`src/rtl/ff_calc.sv`:
```
// ff_calc: token-stream expression evaluator with two-level precedence.
// Operands and operators arrive one at a time through a valid strobe.
// Each accepted token is acknowledged by a one-cycle calc_ready pulse.
// The '=' token publishes the running result and halts the block until reset.
module ff_calc (
  input  logic        clock,
  input  logic        reset,
  input  logic        token_valid,
  input  logic [31:0] token_data,
  output logic        calc_ready,
  output logic        is_equal,
  output logic [31:0] calc_answer,
  output logic        calc_error
);

  typedef enum logic [2:0] {
    S_IDLE,
    S_TERM,
    S_DIV,
    S_SUM,
    S_ACK,
    S_HALT
  } state_t;

  typedef enum logic [1:0] {
    T_NONE,
    T_MUL,
    T_DIV
  } term_t;

  localparam logic [3:0] OP_ADD = 4'hA;
  localparam logic [3:0] OP_SUB = 4'hB;
  localparam logic [3:0] OP_MUL = 4'hC;
  localparam logic [3:0] OP_DIV = 4'hD;
  localparam logic [3:0] OP_EQ  = 4'hE;

  state_t      state;
  term_t       term_op;
  logic [31:0] cur;
  logic [31:0] term_acc;
  logic [31:0] sum_acc;
  logic        sum_sub;      // 0 = ADD, 1 = SUB
  logic        expect_num;
  logic [3:0]  opc;          // latched operator code
  logic        tok_err;      // current token is erroneous: no arithmetic
  logic        eq_tok;       // current token is a valid '='

  // Restoring divider state (works on magnitudes)
  logic [31:0] div_rem;
  logic [31:0] div_quo;
  logic [31:0] div_dvs;
  logic        div_neg;
  logic [5:0]  div_cnt;

  logic [31:0] prod_lo;
  logic [31:0] sum_next;
  logic [31:0] term_abs;
  logic [31:0] cur_abs;
  logic [31:0] div_shift;
  logic [32:0] div_trial;
  logic        op_code_ok;

  // Low half of the product is the same for signed and unsigned operands
  assign prod_lo    = term_acc * cur;
  assign sum_next   = sum_sub ? (sum_acc - cur) : (sum_acc + cur);
  assign term_abs   = term_acc[31] ? (32'd0 - term_acc) : term_acc;
  assign cur_abs    = cur[31] ? (32'd0 - cur) : cur;
  // Remainder stays below the divisor (<= 2^31), so the shifted value fits 32 bits
  assign div_shift  = {div_rem[30:0], div_quo[31]};
  assign div_trial  = {1'b0, div_shift} - {1'b0, div_dvs};
  assign op_code_ok = (token_data[3:0] >= OP_ADD) && (token_data[3:0] <= OP_EQ);

  // Main controller: token sampling, arithmetic sequencing and registered outputs
  always_ff @(posedge clock or negedge reset) begin
    if (!reset) begin
      state       <= S_IDLE;
      term_op     <= T_NONE;
      cur         <= 32'd0;
      term_acc    <= 32'd0;
      sum_acc     <= 32'd0;
      sum_sub     <= 1'b0;
      expect_num  <= 1'b1;
      opc         <= 4'd0;
      tok_err     <= 1'b0;
      eq_tok      <= 1'b0;
      div_rem     <= 32'd0;
      div_quo     <= 32'd0;
      div_dvs     <= 32'd0;
      div_neg     <= 1'b0;
      div_cnt     <= 6'd0;
      calc_ready  <= 1'b0;
      is_equal    <= 1'b0;
      calc_answer <= 32'd0;
      calc_error  <= 1'b0;
    end else begin
      calc_ready <= 1'b0;
      case (state)
        S_IDLE: begin
          if (token_valid) begin
            if (!token_data[31]) begin
              cur        <= token_data;
              expect_num <= 1'b0;
              tok_err    <= 1'b0;
              eq_tok     <= 1'b0;
              state      <= S_ACK;
              calc_ready <= 1'b1;
            end else if (expect_num || !op_code_ok) begin
              // Erroneous operator still takes the normal 3-cycle path,
              // but TERM/SUM leave every arithmetic register untouched
              opc        <= token_data[3:0];
              calc_error <= 1'b1;
              tok_err    <= 1'b1;
              eq_tok     <= 1'b0;
              state      <= S_TERM;
            end else begin
              opc        <= token_data[3:0];
              expect_num <= 1'b1;
              tok_err    <= 1'b0;
              eq_tok     <= (token_data[3:0] == OP_EQ);
              if (term_op == T_DIV) begin
                div_rem <= 32'd0;
                div_quo <= term_abs;
                div_dvs <= cur_abs;
                div_neg <= term_acc[31] ^ cur[31];
                div_cnt <= 6'd0;
                state   <= S_DIV;
              end else begin
                state <= S_TERM;
              end
            end
          end
        end

        S_TERM: begin
          if (!tok_err && (term_op == T_MUL)) begin
            cur <= prod_lo;
          end
          state <= S_SUM;
        end

        S_DIV: begin
          if (div_cnt != 6'd32) begin
            if (!div_trial[32]) begin
              div_rem <= div_trial[31:0];
              div_quo <= {div_quo[30:0], 1'b1};
            end else begin
              div_rem <= div_shift;
              div_quo <= {div_quo[30:0], 1'b0};
            end
            div_cnt <= div_cnt + 6'd1;
          end else begin
            // Sign fix; 0x80000000 / -1 wraps naturally to 0x80000000
            if (div_dvs == 32'd0) begin
              cur        <= 32'd0;
              calc_error <= 1'b1;
            end else begin
              cur <= div_neg ? (32'd0 - div_quo) : div_quo;
            end
            state <= S_SUM;
          end
        end

        S_SUM: begin
          if (!tok_err) begin
            case (opc)
              OP_MUL: begin
                term_acc <= cur;
                term_op  <= T_MUL;
              end
              OP_DIV: begin
                term_acc <= cur;
                term_op  <= T_DIV;
              end
              default: begin
                sum_acc <= sum_next;
                term_op <= T_NONE;
                sum_sub <= (opc == OP_SUB);
                if (opc == OP_EQ) begin
                  calc_answer <= sum_next;
                end
              end
            endcase
          end
          if (eq_tok) begin
            is_equal <= 1'b1;
          end
          calc_ready <= 1'b1;
          state      <= S_ACK;
        end

        S_ACK: begin
          state <= eq_tok ? S_HALT : S_IDLE;
        end

        S_HALT: begin
          state <= S_HALT;
        end

        default: begin
          state <= S_IDLE;
        end
      endcase
    end
  end

endmodule

```
`config.mk`:
```
export PLATFORM = asap7
export DESIGN_NAME = ff_calc
export DESIGN_NICKNAME = d
export VERILOG_FILES = /design/src/rtl/ff_calc.sv
export SDC_FILE = /design/constraint.sdc
export NUM_CORES = 2
export LEC_CHECK = 0
export BUFFER_PORTS_ARGS = -buffer_cell BUFx3_ASAP7_75t_R
export CORE_MARGIN = 2
export CORE_UTILIZATION = 50
export CORNER = BC
export CTS_CLUSTER_SIZE = 30
export DETAILED_ROUTE_END_ITERATION = 12
export GPL_TIMING_DRIVEN = 0
export PLACE_DENSITY = 0.68
export SYNTH_ARGS = -nofsm -noshare
export SYNTH_HDL_FRONTEND = slang
export SYNTH_SLANG_ARGS = --single-unit
```
`constraint.sdc`:
```
# times in ps, capacitances in fF
create_clock -name clock -period 2340 [get_ports clock]
set_clock_uncertainty 15 [all_clocks]
set_input_delay 351 -clock clock [delete_from_list [all_inputs] [get_ports clock]]
set_output_delay 351 -clock clock [all_outputs]
set_load 5 [all_outputs]
```
==> results by group <==
Floorplanning
  – Chip Width: ~35 µm
  – # IOs: 70
  – Core area: 957 µm²
  – DIE AREA: about 0.0012 mm²
  – Core Rows: roughly 110
  – Initial Util: between 50% and 60%
  – Die Y: between 30 and 40 µm

Synthesis
  – Synth area leaders: DFFASRHQNx1 19%, FAx1 17%, NOR2x1 10%
  – Register area share after synthesis: between 10% and 20%
  – Syn. warnings: 1
  – Largest family of logic cells by synthesized area: simple AND/OR/NAND/NOR gates
  – XOR/XNOR Fraction of Synth Area: between 10% and 20%
  – Post-synthesis cell type with the largest combined area: DFFASRHQNx1
  – Async set-reset flop share out of synthesis: 100%
  – Mapped cell area: between 400 and 500 µm²
  – Ys flop type: DFFASRHQNx1
  – Post-synthesis compound-gate area fraction: roughly 14%
  – Synthesized flop and latch total: between 200 and 250
  – Top-count cell post-synth: INVx1
  – Synth top cells by count: 804 x INVx1, 577 x NOR2x1, 406 x FAx1
  – Share of the synthesized area in the top cell type: about a fifth
  – Distinct cells, synth: 47
  – Mean area per synthesized cell: 0.120 µm²
  – Mapped Cells: 4039
  – Simple-gate portion of the synthesized area: a little over a fifth
  – Post-synthesis adder-cell area fraction: about a fifth

GRT
  – Gr ovfl total: 0
  – Global-route wire length before repair: around 19000 µm
  – Vias in the first global route: 32000
  – Total Routing Usage GR: between 10% and 20%
  – Largest net degree at the start of global routing: 88

Timing
  – Final setup fails: 0
  – Worst slew margin: a little under two fifths
  – Setup TNS: 0 ps
  – RSZ-0062 raised after global routing: no
  – Max-slew violation count: 0
  – Fin crit share: approximately 38%
  – Hold WS: 26.7 ps
  – Final Hold Fails: 0
  – Final Critical Period: about 900 ps
  – Worst slew pin tran: 201 ps
  – FMAX: ~1.1 GHz

Critical path
  – Max Fanout on Critical Path: 10
  – Slowest stage delay, CP: a little under 60 ps
  – Slowest CP cell: FAx1
  – Worst Path Class, Setup: reg2reg
  – Arrival time at the worst endpoint: roughly 950 ps
  – CP startpoint kind: flip-flop
  – Critical Path RT: about 2400 ps
  – CP endpoint kind: flip-flop

Clock network
  – Setup Buffers After CTS: 0
  – Hold_buf cts: 0
  – Inserted Clock Buffers: 15
  – CTS tree: built
  – Clk buf depth: 3
  – Clock slew at reported path FFs: between 10 and 15 ps
  – Clk sinks: 246
  – H-tree lvl count: 1
  – Worst skew pair latency: slightly below 70 ps
  – Post-cts resize count: 0
  – CTS root buf: BUFx8

Drt
  – M4 WL: about 1500 µm
  – Vias: between 30000 and 40000
  – M3 wire len: around 7000 µm
  – 1st-iter DRT viols: about 870
  – Routed Antenna Nets: 0
  – Drt drc: 0
  – Via density: about 7.5
  – Post-Route WL: between 10000 and 15000 µm
  – WL/cell: roughly 2.8 µm
  – Wl on M2: 4160 µm
  – Pre-antenna DRT Iters: 4

Final layout
  – Fin nets: 4813
  – Share of cells above drive strength 1: a little under a third
  – Filler Cell Count: ~5400
  – Area delta synth->final: 6.59%
  – # diodes: 0

Placed design
  – Routability cong.: approximately 0.63
  – Port-buffer cells: around 70
  – DP Wirelength: 10400 µm

Run status
  – Status: finished, final reports clean

Worst hold path
  – Hold Crit Class: reg2reg

Run
  – Max-cap violations: 0
logic make-up (layout without fill, tap and decap cells):
logic type      count (synthesis)  in the layout
buf+inv                      1055           1151
xor+xnor                      440            440
flops                         246            246
fa+ha+maj                     488            488
compound gates                624            624
simple gates                 1185           1185
other cells                     1            246
critical path: cells and delay by family (launching register included):
| kind | cells | cell delay (ps) |
|---|---|---|
| AOI/OAI and AO/OA | 9 | 219 |
| xor gates and xnor gates | 3 | 78 |
| adders and majority gates | 5 | 215 |
| buffers and inverters | 7 | 206 |
| DFF | 1 | 45 |
| and+or+nand+nor | 5 | 102 |
sequential cells by signal, summed over array words and instances, names as in the netlist:
| signal | count |
|---|---|
| term_op | 2 |
| calc_error | 1 |
| calc_ready | 1 |
| sum_sub | 1 |
| cur | 32 |
| tok_err | 1 |
| expect_num | 1 |
| div_neg | 1 |
| is_equal | 1 |
| eq_tok | 1 |
| term_acc | 32 |
| sum_acc | 32 |
| state | 3 |
| div_dvs | 32 |
| div_quo | 32 |
| div_cnt | 6 |
| opc | 4 |
| calc_answer | 32 |
| div_rem | 31 |
metrics by stage:
step	setup WS (ps)	utilization (%)	area, µm²	cells
finish	1440	54.2	518	4666
global route	1423	54.2	518	4666
CTS	1445	54.2	518	4666
detailed placement	1451	53.5	512	4641
global placement	1454	53.4	511	4638
floorplan	1541	-	497	4284
area by class of cell:
| class | instances | area, µm² | area share (%) |
|---|---|---|---|
| plain buffers | 251 | 18.5 | 3.57 |
| clock buffers | 21 | 5.44 | 1.05 |
| clock inverters | 4 | 0.627 | 0.121 |
| inverters | 804 | 35.2 | 6.78 |
| multi-input cells | 2737 | 339 | 65.5 |
| flip-flops and latches | 246 | 93.3 | 18.0 |
| well taps | 286 | 8.34 | 1.61 |
| tie cells | 246 | 10.8 | 2.08 |
| repair buffers | 71 | 6.94 | 1.34 |
cell usage in the layout, fill, tap and decap left out, types with 61 or more instances in the layout:
cell and count:
BUFx3 70, TIEHIx1 246, FAx1 406, MAJx2 82, XOR2x2 130, BUFx2 247, NOR2x1 577, OAI21x1 65
AND2x2 130, AO21x1 218, DFFASRHQNx1 246, AND3x1 85, INVx1 804, OR2x2 95, XNOR2x2 306, OA21x2 157
NAND2x1 148, OR3x1 61
per-layer routing:
layer	part of all wire, %	global-route usage (%)
M6	0.023	0
M5	2.9	2.23
M3	54	27.9
M4	11	2.43
M7	0.039	0.0449
M2	32	27.1
worst paths after layout:
check	startpoint	to	slack, ps	cells after the start
worst min-delay path	term_op[1]	term_op[1]	27	1
min in group asynchronous	reset	calc_answer[8]	263	1
max in group asynchronous	reset	expect_num	1880	3
worst min register to register	term_op[1]	term_op[1]	27	1
worst max-delay path	term_acc[1]	cur[29]	1440	29
worst max register to register	term_acc[1]	cur[29]	1440	29
Power is left out: the tool's default activity adds up to more than one toggle a clock period on the data nets, which glitch-free logic cannot reach.
